`src/rtl/pipe_chain.sv`:
```
// pipe_chain: linear chain of STAGES register stages with per-stage hold and
// flush, load-use hazard detection between stages 0 and 1, and saturating
// stall/flush event counters.
//
// Ports:
//   clk, rst        clock (rising edge) and asynchronous active-high reset
//   in_valid        a new word is offered to stage 0
//   in_data         the offered word (WIDTH bits)
//   in_ready        combinational: stage 0 takes the offered word this edge
//   hold_i          per-stage freeze request
//   flush_i         per-stage kill (wins over hold)
//   src1, src2      source register addresses of the stage-0 instruction
//   src_en          enables for src1 (bit 0) and src2 (bit 1)
//   stage_valid     valid bit per stage
//   stage_data      stage k contents at bits [k*WIDTH +: WIDTH]
//   load_use        combinational: load-use hazard between stages 1 and 0
//   stall_cnt       saturating count of cycles with in_valid & !in_ready
//   flush_cnt       saturating count of cycles with any flush_i bit set
module pipe_chain #(
   parameter int unsigned WIDTH    = 64,
   parameter int unsigned STAGES   = 4,
   parameter int unsigned ADDR_W   = 3,
   parameter int unsigned LD_BIT   = 40,
   parameter int unsigned DST_LSB  = 49,
   parameter int unsigned COLLAPSE = 0
) (
   input  logic                      clk,
   input  logic                      rst,
   input  logic                      in_valid,
   input  logic [WIDTH-1:0]          in_data,
   output logic                      in_ready,
   input  logic [STAGES-1:0]         hold_i,
   input  logic [STAGES-1:0]         flush_i,
   input  logic [ADDR_W-1:0]         src1,
   input  logic [ADDR_W-1:0]         src2,
   input  logic [1:0]                src_en,
   output logic [STAGES-1:0]         stage_valid,
   output logic [STAGES*WIDTH-1:0]   stage_data,
   output logic                      load_use,
   output logic [15:0]               stall_cnt,
   output logic [15:0]               flush_cnt
);

   localparam int unsigned CNT_W = 16;
   localparam logic [CNT_W-1:0] CNT_MAX = '1;

   // Packed so element k lands at bits [k*WIDTH +: WIDTH] of stage_data.
   logic [STAGES-1:0][WIDTH-1:0] data_q;
   logic [STAGES-1:0]            valid_q;
   logic [CNT_W-1:0]             stall_cnt_q;
   logic [CNT_W-1:0]             flush_cnt_q;

   logic [STAGES-1:0]            stall;
   logic [STAGES-1:0]            keep;
   logic [ADDR_W-1:0]            dst1;
   logic                         stall_hit;
   logic                         flush_hit;

   // Back-pressure chain, computed from the last stage toward stage 0.
   always_comb begin : stall_chain
      logic chain;
      chain = 1'b0;
      stall = '0;
      for (int k = STAGES - 1; k >= 0; k--) begin
         if (k == STAGES - 1) begin
            chain = hold_i[k];
         end else if (COLLAPSE != 0) begin
            chain = hold_i[k] | (chain & valid_q[k+1]);
         end else begin
            chain = hold_i[k] | chain;
         end
         stall[k] = chain;
      end
   end

   // Load in stage 1 whose destination feeds the stage-0 instruction.
   always_comb begin : hazard
      dst1     = data_q[1][DST_LSB +: ADDR_W];
      load_use = valid_q[0] & valid_q[1] & data_q[1][LD_BIT] &
                 ((src_en[0] & (src1 == dst1)) | (src_en[1] & (src2 == dst1)));
      in_ready = ~stall[0] & ~load_use;
   end

   // Per-stage "keep contents" decision. In collapse mode an empty stage that
   // is only stalled by downstream pressure still accepts its upstream word,
   // since holding a bubble protects nothing. Stage 0 always obeys in_ready so
   // a dropped word is never captured.
   always_comb begin : keep_logic
      keep    = stall;
      keep[0] = stall[0] | load_use;
      for (int k = 1; k < STAGES; k++) begin
         if ((COLLAPSE != 0) && !valid_q[k] && !hold_i[k]) begin
            keep[k] = 1'b0;
         end
      end
   end

   // Stage registers: flush beats keep, keep beats load.
   always_ff @(posedge clk or posedge rst) begin : stages
      if (rst) begin
         data_q  <= '0;
         valid_q <= '0;
      end else begin
         if (flush_i[0]) begin
            valid_q[0] <= 1'b0;
         end else if (!keep[0]) begin
            data_q[0]  <= in_data;
            valid_q[0] <= in_valid;
         end
         for (int k = 1; k < STAGES; k++) begin
            if (flush_i[k]) begin
               valid_q[k] <= 1'b0;
            end else if (!keep[k]) begin
               data_q[k]  <= data_q[k-1];
               // A bubble enters behind an upstream stage that is holding.
               valid_q[k] <= valid_q[k-1] & ~keep[k-1];
            end
         end
      end
   end

   assign stall_hit = in_valid & ~in_ready;
   assign flush_hit = |flush_i;

   // Saturating event counters.
   always_ff @(posedge clk or posedge rst) begin : counters
      if (rst) begin
         stall_cnt_q <= '0;
         flush_cnt_q <= '0;
      end else begin
         if (stall_hit && (stall_cnt_q != CNT_MAX)) begin
            stall_cnt_q <= stall_cnt_q + CNT_W'(1);
         end
         if (flush_hit && (flush_cnt_q != CNT_MAX)) begin
            flush_cnt_q <= flush_cnt_q + CNT_W'(1);
         end
      end
   end

   assign stage_valid = valid_q;
   assign stage_data  = data_q;
   assign stall_cnt   = stall_cnt_q;
   assign flush_cnt   = flush_cnt_q;

endmodule
```
`config.mk`:
```
export PLATFORM = asap7
export DESIGN_NAME = pipe_chain
export DESIGN_NICKNAME = d
export VERILOG_FILES = /design/src/rtl/pipe_chain.sv
export SDC_FILE = /design/constraint.sdc
export NUM_CORES = 1
export LEC_CHECK = 0
export BUFFER_PORTS_ARGS = -buffer_cell BUFx4_ASAP7_75t_R
export CAP_MARGIN = 20
export CORE_ASPECT_RATIO = 0.7
export CORE_UTILIZATION = 55
export CORNER = BC
export CTS_BUF_LIST = BUFx4_ASAP7_75t_R
export CTS_CLUSTER_SIZE = 24
export DETAILED_ROUTE_END_ITERATION = 6
export GPL_ROUTABILITY_DRIVEN = 0
export MAX_ROUTING_LAYER = M5
export PLACE_DENSITY = 0.94
export SLEW_MARGIN = 20
export SYNTH_ARGS = -nofsm -noshare
export SYNTH_HDL_FRONTEND = slang
export SYNTH_SLANG_ARGS = --single-unit
```
`constraint.sdc`:
```
# times in ps, capacitances in fF
create_clock -name clk -period 1260 [get_ports clk]
set_clock_uncertainty 20 [all_clocks]
set_input_delay 126 -clock clk [delete_from_list [all_inputs] [get_ports clk]]
set_output_delay 126 -clock clk [all_outputs]
set_load 5 [all_outputs]
```
== Word-level counts from Yosys, hierarchy flattened ==
Cells that the tools add are included.

* Register bits after elaboration: 292
* Input bits: 83
* Output and inout port bits: 294
* Logic and storage cells: 61

* Add/subtract/negate cells: 2
* Equality and inequality tests: 8
* Muxes and demuxes: 8
* Bitwise logic cells: 26
* Reduce and logical (&&, ||, !) cells: 7

{| class="wikitable"
|+ Operators with widths
! operator !! number
|-
| 16-bit by 1-bit adder with 16-bit output (second input constant) || 2
|-
| 16-bit inequality test (second input constant) || 2
|-
| 1-bit NOT || 11
|-
| 1-bit AND || 10
|-
| 1-bit two-way mux || 8
|-
| 2-bit by 1-bit inequality test with 1-bit output (second input constant) || 4
|-
| 2-bit AND reduction || 4
|-
| 3-bit equality test || 2
|-
| 1-bit OR || 5
|-
| 4-bit OR reduction || 1
|-
| 1-bit logical AND || 2
|}

== Longest topological paths before layout ==
Gate-level depths: netlist of the first run.

* Word-level depth: 9
* Gate-level depth with buffers: 9
* Depth with buffers taken out: 7

== Worst setup path before layout of the first run ==
OpenSTA, ideal clock, no wires.

* Path type: in2out
* From: in src2[1]
* To: out in_ready
* Arrival: 245.0 ps
* Data required time: 1114.0 ps
* Setup slack: 869.0 ps
* Stages: 6
* Path buffers: 1
* Cell sequence: XOR2x2 > AND4x1 > OA211x2 > BUFx3 > OR2x2 > INVx1

* Word-level cells in the longest chain between the ends: 6

{| class="wikitable"
|+ Ends and longest elaborated chain
! item !! RTL line !! RTL
|-
| start: declaration || 35 || <nowiki>input logic [ADDR_W-1:0] src2,</nowiki>
|-
| 3-bit equality test || 80 || <nowiki>((src_en[0] & (src1 == dst1)) | (src_en[1] & (src2 == dst1)));</nowiki>
|-
| 1-bit AND || 80 ||
|-
| 1-bit OR || 80 ||
|-
| 1-bit AND || 79 || <nowiki>load_use = valid_q[0] & valid_q[1] & data_q[1][LD_BIT] &</nowiki>
|-
| named net load_use || 39 || <nowiki>output logic load_use,</nowiki>
|-
| 1-bit NOT || 81 || <nowiki>in_ready = ~stall[0] & ~load_use;</nowiki>
|-
| 1-bit AND || 81 ||
|-
| end: declaration || 31 || <nowiki>output logic in_ready,</nowiki>
|}

The timed path passes the listed nets, and every way through them passes these cells.

== Final worst setup path of the first run ==
* From: in hold_i[3]
* To: out in_ready

* Word-level cells in the longest chain between the ends: 5

{| class="wikitable"
|+ Ends and longest elaborated chain
! item !! RTL line !! RTL
|-
| start: declaration || 32 || <nowiki>input logic [STAGES-1:0] hold_i,</nowiki>
|-
| 1-bit OR (3 in a row) || 70 || <nowiki>chain = hold_i[k] | chain;</nowiki>
|-
| 1-bit NOT || 81 ||
|-
| 1-bit AND || 81 ||
|}

Every way passes these cells.

==> flow_metrics.py, run 1 <==
metrics = {
    "pwr": {
        "p_total_uw": 1200,
        "power_density_nw_per_um2": 4820,
        "peakVddDrop_mv": 1.68,
        "power.leakage_uw": 0.132,
    },
    "timing": {
        "max_freq_mhz": 2230,
        "whs_ps": 22.5,
        "final_hold_viol_count": 0,
        "rsz0062_at_grt": "false",
        "finalSetupTns_ps": 0,
        "slew_headroom_pct": 15.3,
        "min_period_ps": 449,
        "period_share_pct": 35.6,
        "worst_slew_pin_slew_ps": 271,
        "setup_viol": 0,
        "drv_slew": 0,
    },
    "route": {
        "wl_per_cell_um": 2.14,
        "num_vias": 13800,
        "firstDrtPassIters": 4,
        "drc": 0,
        "dr.first_iter.drc_count": 391,
        "vias_per_cell": 6.60,
        "ant_nets": 0,
        "drt-total-wl_um": 4460,
    },
    "worst_setup_path": {
        "critical_path_class": "in2out",
        "critPathRequiredTime_ps": 1114,
        "crit_arrival_ps": 303,
        "start_kind": "input port",
        "cp_max_fo": 67,
        "cp-end-kind": "output port",
    },
    "outcome": {
        "status": "finished clean",
    },
    "floorplan": {
        "fp-row-count": 57,
        "dieHeight_um": 17.6,
        "die_area_um2": 426,
        "start_util_pct": 55.8,
        "dieWidth_um": 24.3,
        "core_um2": 342,
        "io_pins": 377,
    },
    "yosys": {
        "synth_xor_area_share_pct": 2.09,
        "synth_comb_area_leader": "compound AO/OA/AOI/OAI gates",
        "synth.top_cells.by_area": "DFFASRHQNx1, OA21x2, NAND2x1",
        "synth.cell_area_um2": 191,
        "avgSynthCellArea_um2": 0.149,
        "yosysWarningCount": 1,
        "synthAdderAreaFrac_pct": 0,
        "synthSimpleGateAreaFrac_pct": 14.7,
        "seq_area_frac_synth_pct": 58.1,
        "syn_inst": 1282,
        "synth-compound-area-share_pct": 15.3,
        "yosys.area.top_type_share_pct": 58.1,
        "ys_ff_latch": 292,
        "yosysTopAreaCell": "DFFASRHQNx1",
        "synthDistinctLibCells": 28,
    },
    "clocking": {
        "clkSinkCount": 292,
        "clk_pin_slew_ps": 14,
        "cts_inserted_buffers": 46,
        "ctsResizeCount": 0,
        "clockBufferDepth": 3,
        "postCtsSetupBuffers": 0,
        "clock-root-buffer": "BUFx4",
        "htreeDepth": 2,
        "cts_tree": "built",
        "insertion_delay_ps": 73,
        "holdBufCountCts": 0,
    },
    "worst_hold_path": {
        "hold_path.class": "reg2reg",
    },
    "placement": {
        "port_buffers": 376,
        "dp_hpwl_um": 3350,
        "dpl.cell_count": 2003,
    },
    "run": {
        "timing.max_cap.violations": 0,
    },
    "finish": {
        "antenna_cells": 0,
        "drive_gt1_share_pct": 38.5,
        "fin_util_pct": 72.8,
        "area_growth_pct": 30.4,
        "layout.cells.non_filler": 2085,
        "fillers": 1469,
        "final_nets": 2022,
    },
    "global_route": {
        "grtUsageTotal_pct": 16.3,
        "grt_max_degree": 129,
        "grt_pass1_wl_um": 6770,
        "gr-total-overflow": 0,
        "grt_pass1_vias": 12800,
    },
}
placed cells by master, fill, tap and decap left out, drive strengths merged, types with 4 or more instances in the layout:
cell	instances
OR3	75
AND4	6
NAND2	194
AND2	4
AND3	4
XNOR2	18
OR4	9
OA21	258
OA211	5
DFFASRHQN	292
BUF	451
XOR2	6
OR2	6
NOR2	14
INV	314
AOI21	11
OAI21	5
TIEHI	292
where the power goes:
part	internal, uW	switching (uW)
Combinational	220	257
Clock	128	126
Sequential	414	53.7
Total	762	437
synth_stat cells:
master / count
INVx1: 301
DFFASRHQNx1: 292
OA21x2: 258
NAND2x1: 194
OR3x1: 73
BUFx2: 51
NOR2x1: 14
AOI21x1: 11
BUFx6f: 9
OR4x1: 9
XNOR2x1: 9
XNOR2x2: 9
AND4x1: 6
OR2x2: 6
XOR2x2: 6
OA211x2: 5
OAI21x1: 5
AND2x2: 4
AND3x1: 4
BUFx3: 4
AO21x1: 2
BUFx4f: 2
OR3x2: 2
OR5x1: 2
AND5x1: 1
AOI22x1: 1
NAND3x1: 1
TIEHIx1: 1
worst paths after layout:
path	start	to	slack [ps]	cells after the start
setup / recovery	hold_i[3]	in_ready	811	7
hold / removal	flush_cnt[12]	flush_cnt[12]	23	1
setup reg to reg	stage_data[114]	stage_data[24]	935	7
hold reg to reg	flush_cnt[12]	flush_cnt[12]	23	1
max in group asynchronous	rst	stage_data[41]	1040	3
min in group asynchronous	rst	stage_data[98]	49	2
critical path, stage by stage:
cell   delay (ps)
BUFx4          21
OR3x2          24
BUFx3          33
OR2x2          39
OR2x2          23
INVx1          11
BUFx4          23
per-stage QoR:
| step | instance area, um^2 | setup WS, ps |
|---|---|---|
| 4_1_cts | 248 | 792 |
| 3_3_place_gp | 240 | 789 |
| 6_report | 249 | 811 |
| 2_1_floorplan | 203 | 557 |
| 3_5_place_dp | 240 | 781 |
| 5_1_grt | 249 | 803 |
state kept, by name (all words and copies together) (netlist names):
name and flops:
flush_cnt 16, stage_data 256, stage_valid 4, stall_cnt 16
layout make-up:
| type | count | area (um^2) | area share (%) |
|---|---|---|---|
| clock buffer | 67 | 6.84 | 2.75 |
| clock inverter | 13 | 0.758 | 0.305 |
| inverter | 301 | 13.2 | 5.31 |
| multi-input combinational | 622 | 61.4 | 24.7 |
| sequential | 292 | 111 | 44.5 |
| tap | 114 | 3.32 | 1.34 |
| tie | 292 | 12.8 | 5.14 |
| timing repair buffer | 384 | 39.7 | 16.0 |
cells by family after synthesis:
logic type | count (synthesis)
AND/OR/NAND/NOR | 316
AO/OA/AOI/OAI | 282
buffers and inverters | 367
other | 1
XOR/XNOR | 24
flip-flops | 292
routing by layer:
layer / vias up / global-route usage, % / wire, um
M6: 0 / - / 0
M3: 1189 / 25.4 / 2150
M1: 4927 / - / -
M5: 0 / 4.46 / 308
M2: 7318 / 27.0 / 1380
M4: 325 / 4.79 / 622
M7: - / - / 0
Note: power is estimated with default switching activity, not from simulation.
==> run 2, diff against run 1 <==
ABC_AREA = 1   (was not set)
CORE_UTILIZATION = 51   (was 55)
PLACE_DENSITY = 0.91   (was 0.94)
clock period = 370 ps   (was 1260 ps; I/O delays follow)
==> flow_metrics.py, run 2 <==
metrics = {
    "route": {
        "dr.first_iter.drc_count": 370,
        "drc": 0,
        "firstDrtPassIters": 4,
        "wl_per_cell_um": 2.22,
        "ant_nets": 0,
        "drt-total-wl_um": 5500,
        "num_vias": 16100,
        "vias_per_cell": 6.50,
    },
    "timing": {
        "slew_headroom_pct": 28.6,
        "period_share_pct": 89.8,
        "max_freq_mhz": 3010,
        "min_period_ps": 332,
        "final_hold_viol_count": 1,
        "worst_slew_pin_slew_ps": 229,
        "whs_ps": -0.0636,
        "setup_viol": 0,
        "finalSetupTns_ps": 0,
        "drv_slew": 0,
        "rsz0062_at_grt": "false",
        "fin_ws_ps": 37.9,
    },
    "clocking": {
        "htreeDepth": 2,
        "insertion_delay_ps": 72,
        "cts_inserted_buffers": 48,
        "clockBufferDepth": 3,
        "clock-root-buffer": "BUFx4",
        "cts_tree": "built",
        "clkSinkCount": 292,
        "clk_pin_slew_ps": 15,
    },
    "yosys": {
        "synthAdderAreaFrac_pct": 0,
        "syn_inst": 1357,
        "synthDistinctLibCells": 30,
        "ys_ff_latch": 292,
        "synth_comb_area_leader": "simple AND/OR/NAND/NOR gates",
        "synth-compound-area-share_pct": 14.4,
        "seq_area_frac_synth_pct": 55.2,
        "synth_xor_area_share_pct": 2.25,
        "synth.top_cells.by_area": "DFFASRHQNx1, NOR2x1, AO21x1",
        "yosysMostFrequentCell": "INVx1",
        "ys_top_cells_by_count": "INVx1, DFFASRHQNx1, NOR2x1",
        "yosys.area.top_type_share_pct": 55.2,
        "yosysTopAreaCell": "DFFASRHQNx1",
        "yosysWarningCount": 1,
        "yosys_most_used_dff": "DFFASRHQNx1",
        "avgSynthCellArea_um2": 0.148,
        "synth.cell_area_um2": 201,
        "ys_async_sr_fraction_pct": 100,
        "synthSimpleGateAreaFrac_pct": 18.2,
    },
    "floorplan": {
        "dieHeight_um": 18.6,
        "io_pins": 377,
        "core_um2": 390,
        "start_util_pct": 51.5,
        "die_area_um2": 478,
        "dieWidth_um": 25.7,
        "fp-row-count": 61,
    },
    "outcome": {
        "status": "complete, but fails checks",
        "violations": "hold timing",
    },
    "placement": {
        "place_ws_ps": 64.7,
        "dp_hpwl_um": 3600,
        "dpl.cell_count": 2111,
        "port_buffers": 376,
    },
    "pwr": {
        "peakVddDrop_mv": 7.71,
        "power.leakage_uw": 0.140,
        "power_density_nw_per_um2": 17200,
    },
    "global_route": {
        "grtUsageTotal_pct": 18.1,
        "grt_pass1_vias": 15300,
        "gr-total-overflow": 0,
        "grt_max_degree": 85,
        "grt_pass1_wl_um": 8490,
    },
    "worst_setup_path": {
        "reg2reg_from": "stage_data[115]",
        "timing.rr.end": "stage_data[33]",
        "cp_max_fo": 40,
        "cp-end-kind": "flop",
        "crit_arrival_ps": 370,
        "start_kind": "flop",
        "critical_path_class": "reg2reg",
        "rrSetupSlack_ps": 38,
        "rr_worst_depth": 11,
        "critPathRequiredTime_ps": 408,
    },
    "finish": {
        "largest_reg_flops": 256,
        "layout_common_cells": "BUFx4, INVx1, DFFASRHQNx1, TIEHIx1, BUFx2",
        "drive_gt1_share_pct": 37.5,
        "area_growth_pct": 40.0,
        "final_nets": 2406,
        "final_common_cell": "BUFx4",
        "fin_util_pct": 72.1,
        "antenna_cells": 0,
        "layout.cells.non_filler": 2476,
        "fillers": 1542,
    },
    "worst_hold_path": {
        "hold_path.class": "in2async",
    },
    "run": {
        "timing.max_cap.violations": 0,
    },
}
-- run 2: layout make-up --
type / count / area [um^2] / share of cell area (%)
clock buffer: 75 / 7.65 / 2.73
clock inverter: 6 / 0.394 / 0.140
inverter: 309 / 13.6 / 4.84
tap: 122 / 3.56 / 1.27
multi-input combinational: 693 / 70.2 / 25.0
tie: 292 / 12.8 / 4.55
timing repair buffer: 687 / 62.0 / 22.1
sequential: 292 / 111 / 39.4
-- run 2: worst max-delay path by stage --
stage | from | slack [ps] | cells past startpoint | to
6_report | stage_data[115] | 38 | 11 | stage_data[33]
5_1_grt | stage_data[115] | 28 | 11 | stage_data[30]
4_1_cts | stage_data[115] | 44 | 11 | stage_data[33]
3_5_place_dp | hold_i[3] | 65 | 11 | stage_data[33]
3_3_place_gp | hold_i[3] | 69 | 11 | stage_data[62]
2_1_floorplan | rst | 38 | 1 | flush_cnt[0]
-- run 2: worst max-delay path: stages (launching register included) --
cell,delay [ps]
DFFASRHQNx1,63
XNOR2x1,25
NOR2x1,13
NAND2x1,10
AOI21x1,16
NOR2x2,16
AND2x6,42
BUFx6f,38
NAND2x2,8
BUFx2,15
OAI21x1,5
BUFx2,15
-- run 2: kinds of logic after synthesis --
family / after synthesis
other: 1
flip-flops: 292
AND/OR/NAND/NOR: 366
AO/OA/AOI/OAI: 299
XOR/XNOR: 28
buffers and inverters: 371
-- run 2: routing by layer --
layer	global-route usage, %	up-vias	wire length, um
M5	3.91	0	305
M3	30.9	1488	2880
M2	28.7	8558	1600
M6	-	0	0
M7	-	-	0
M4	4.17	363	708
M1	-	5688	-
-- run 2: what timing repair did --
action | 4_1_cts | 5_1_grt
hold endpoints to repair | 189 | 0
setup buffers | 0 | 0
endpoints found under the setup margin | 0 | 0
hold buffers | 284 | 0
gates resized for setup | 0 | 0
-- run 2: report_power, final --
part	internal, uW	leakage [uW]	switching, uW
logic	996	0.101	1180
registers	1450	0.0335	290
clock network	483	0.00595	437
total	2930	0.140	1900
-- run 2: through the flow --
step | power, uW | cell area [um^2]
2_1_floorplan | 3060 | 213
3_3_place_gp | 3760 | 252
3_5_place_dp | 3790 | 252
4_1_cts | 4790 | 281
5_1_grt | 4950 | 281
6_report | 4830 | 281
==> run 3, diff against run 2 <==
CORE_UTILIZATION = 45   (was 51)
PLACE_DENSITY = 0.83   (was 0.91)
==> flow_metrics.py, run 3 (synthesis gave the netlist of run 2 again) <==
metrics = {
    "clocking": {
        "htreeDepth": 2,
        "holdBufCountCts": 283,
        "postCtsSetupBuffers": 0,
        "insertion_delay_ps": 73,
        "clk_pin_slew_ps": 15,
        "clockBufferDepth": 3,
        "clock-root-buffer": "BUFx4",
        "clkSinkCount": 292,
        "cts_inserted_buffers": 47,
        "ctsResizeCount": 0,
        "cts_tree": "built",
    },
    "pwr": {
        "p_sw_share_pct": 39.1,
        "power_density_nw_per_um2": 16900,
        "peakVddDrop_mv": 4.35,
        "p_switching_uw": 1860,
        "p_int_uw": 2890,
        "pwr-share-seq_pct": 36.3,
        "clockPowerShare_pct": 18.4,
        "power.leakage_uw": 0.139,
        "comb_power_share_pct": 45.2,
    },
    "worst_setup_path": {
        "critical-path-top-cell-by-count": "BUFx2",
        "crit_family": "simple AND/OR/NAND/NOR gates",
        "critPathSlowestCell": "DFFASRHQNx1",
        "crit_chain": "XNOR2x2 -> NOR2x1 -> NAND2x1 -> AOI21x1 -> NOR2x2 -> AND2x6 -> BUFx6f -> NAND2x2 -> BUFx2 -> OAI21x1 -> BUFx2",
        "crit_buf_inv": 3,
        "cp-end-kind": "flop",
        "cp_max_fo": 31,
        "critPathRequiredTime_ps": 417,
        "critical_path_class": "reg2reg",
        "slowest_delay_ps": 60,
        "start_kind": "flop",
        "crit_arrival_ps": 381,
    },
    "finish": {
        "fillers": 1987,
        "drive_gt1_share_pct": 37.3,
        "finalInstanceArea_um2": 281,
        "final_common_cell": "BUFx4",
        "layout_common_cells": "BUFx4, INVx1, DFFASRHQNx1, TIEHIx1, BUFx2",
        "area_growth_pct": 40.2,
        "final_nets": 2401,
        "antenna_cells": 0,
        "largest_reg_flops": 256,
    },
    "timing": {
        "final_hold_viol_count": 0,
        "drv_slew": 0,
        "slew_headroom_pct": 29.0,
        "min_period_ps": 335,
        "rsz0062_at_grt": "false",
        "fin_ws_ps": 35.4,
        "worst_slew_pin_slew_ps": 227,
        "period_share_pct": 90.4,
        "max_freq_mhz": 2990,
        "finalSetupTns_ps": 0,
        "setup_viol": 0,
    },
    "floorplan": {
        "die_area_um2": 536,
        "dieWidth_um": 27.2,
        "io_pins": 377,
        "dieHeight_um": 19.7,
        "fp-row-count": 65,
        "start_util_pct": 45.4,
        "core_um2": 442,
    },
    "global_route": {
        "grt_pass1_wl_um": 7740,
        "grt_pass1_vias": 14700,
        "grtUsageTotal_pct": 14.6,
        "gr-total-overflow": 0,
        "grt_max_degree": 113,
    },
    "route": {
        "num_vias": 15200,
        "ant_nets": 0,
        "drt-total-wl_um": 4990,
        "dr.first_iter.drc_count": 317,
        "vias_per_cell": 6.07,
        "firstDrtPassIters": 4,
        "wl_per_cell_um": 1.99,
        "drc": 0,
    },
    "placement": {
        "place_ws_ps": 69.0,
        "port_buffers": 376,
        "postPlaceCellArea_um2": 253,
        "dp_hpwl_um": 3560,
    },
    "run": {
        "timing.max_cap.violations": 0,
    },
    "worst_hold_path": {
        "hold_path.class": "in2async",
    },
    "outcome": {
        "status": "finished clean",
    },
}
==> run 3: cell count changes in the layout (fill, tap and decap cells not counted), sizes merged <==
cell,delta
BUF,-10
INV,+3
==> run 3: path summary, 6_finish.rpt <==
kind	startpoint	end	slack (ps)	depth (start not counted)
worst max-delay path	stage_data[113]	stage_data[21]	35	11
worst min-delay path	rst	stage_data[229]	4	5
worst max register to register	stage_data[113]	stage_data[21]	35	11
worst min register to register	stall_cnt[15]	stall_cnt[15]	24	1
max in group asynchronous	rst	stage_data[250]	177	6
min in group clk	hold_i[3]	stage_valid[3]	6	5
==> run 3: power groups by stage <==
stage / sequential, uW / clock (uW) / combinational (uW)
detailed placement: 1750 / 0 / 2040
global placement: 1740 / 0 / 2020
global route: 1750 / 921 / 2220
CTS: 1720 / 876 / 2150
floorplan: 1720 / 0 / 1340
finish: 1730 / 875 / 2150
==> run 3: final cells by class <==
| cell class | instances | area, um^2 | share of cell area [%] |
|---|---|---|---|
| tie cells | 292 | 12.8 | 4.54 |
| multi-input cells | 693 | 70.2 | 24.9 |
| flip-flops and latches | 292 | 111 | 39.4 |
| clock buffers | 69 | 7.04 | 2.50 |
| clock inverters | 9 | 0.554 | 0.197 |
| well taps | 163 | 4.75 | 1.69 |
| inverters | 309 | 13.6 | 4.84 |
| repair buffers | 683 | 61.7 | 21.9 |
==> run 3: metal layers <==
metal  wire length, um  vias up  track usage (%)
M5                 290        0             3.51
M4                 560      338             3.28
M3                2540     1045             24.1
M1                   -     5674                -
M7                   0        -                -
M2                1590     8180             23.9
M6                   0        0                -
==> run 3: tightest hold or removal path: stages <==
cell	delay [ps]
BUFx2	10
BUFx2	12
BUFx4	17
BUFx2	16
INVx6	30
==> run 3: per-stage QoR <==
step	utilization, %	cells	power [uW]	hold slack [ps]
3_3_place_gp	57.3	2148	3760	17.7
2_1_floorplan	-	1648	3060	16.8
4_1_cts	63.7	2509	4750	0.00800
5_1_grt	63.7	2510	4890	3.14
3_5_place_dp	57.3	2148	3790	18.0
6_report	63.7	2510	4750	3.69
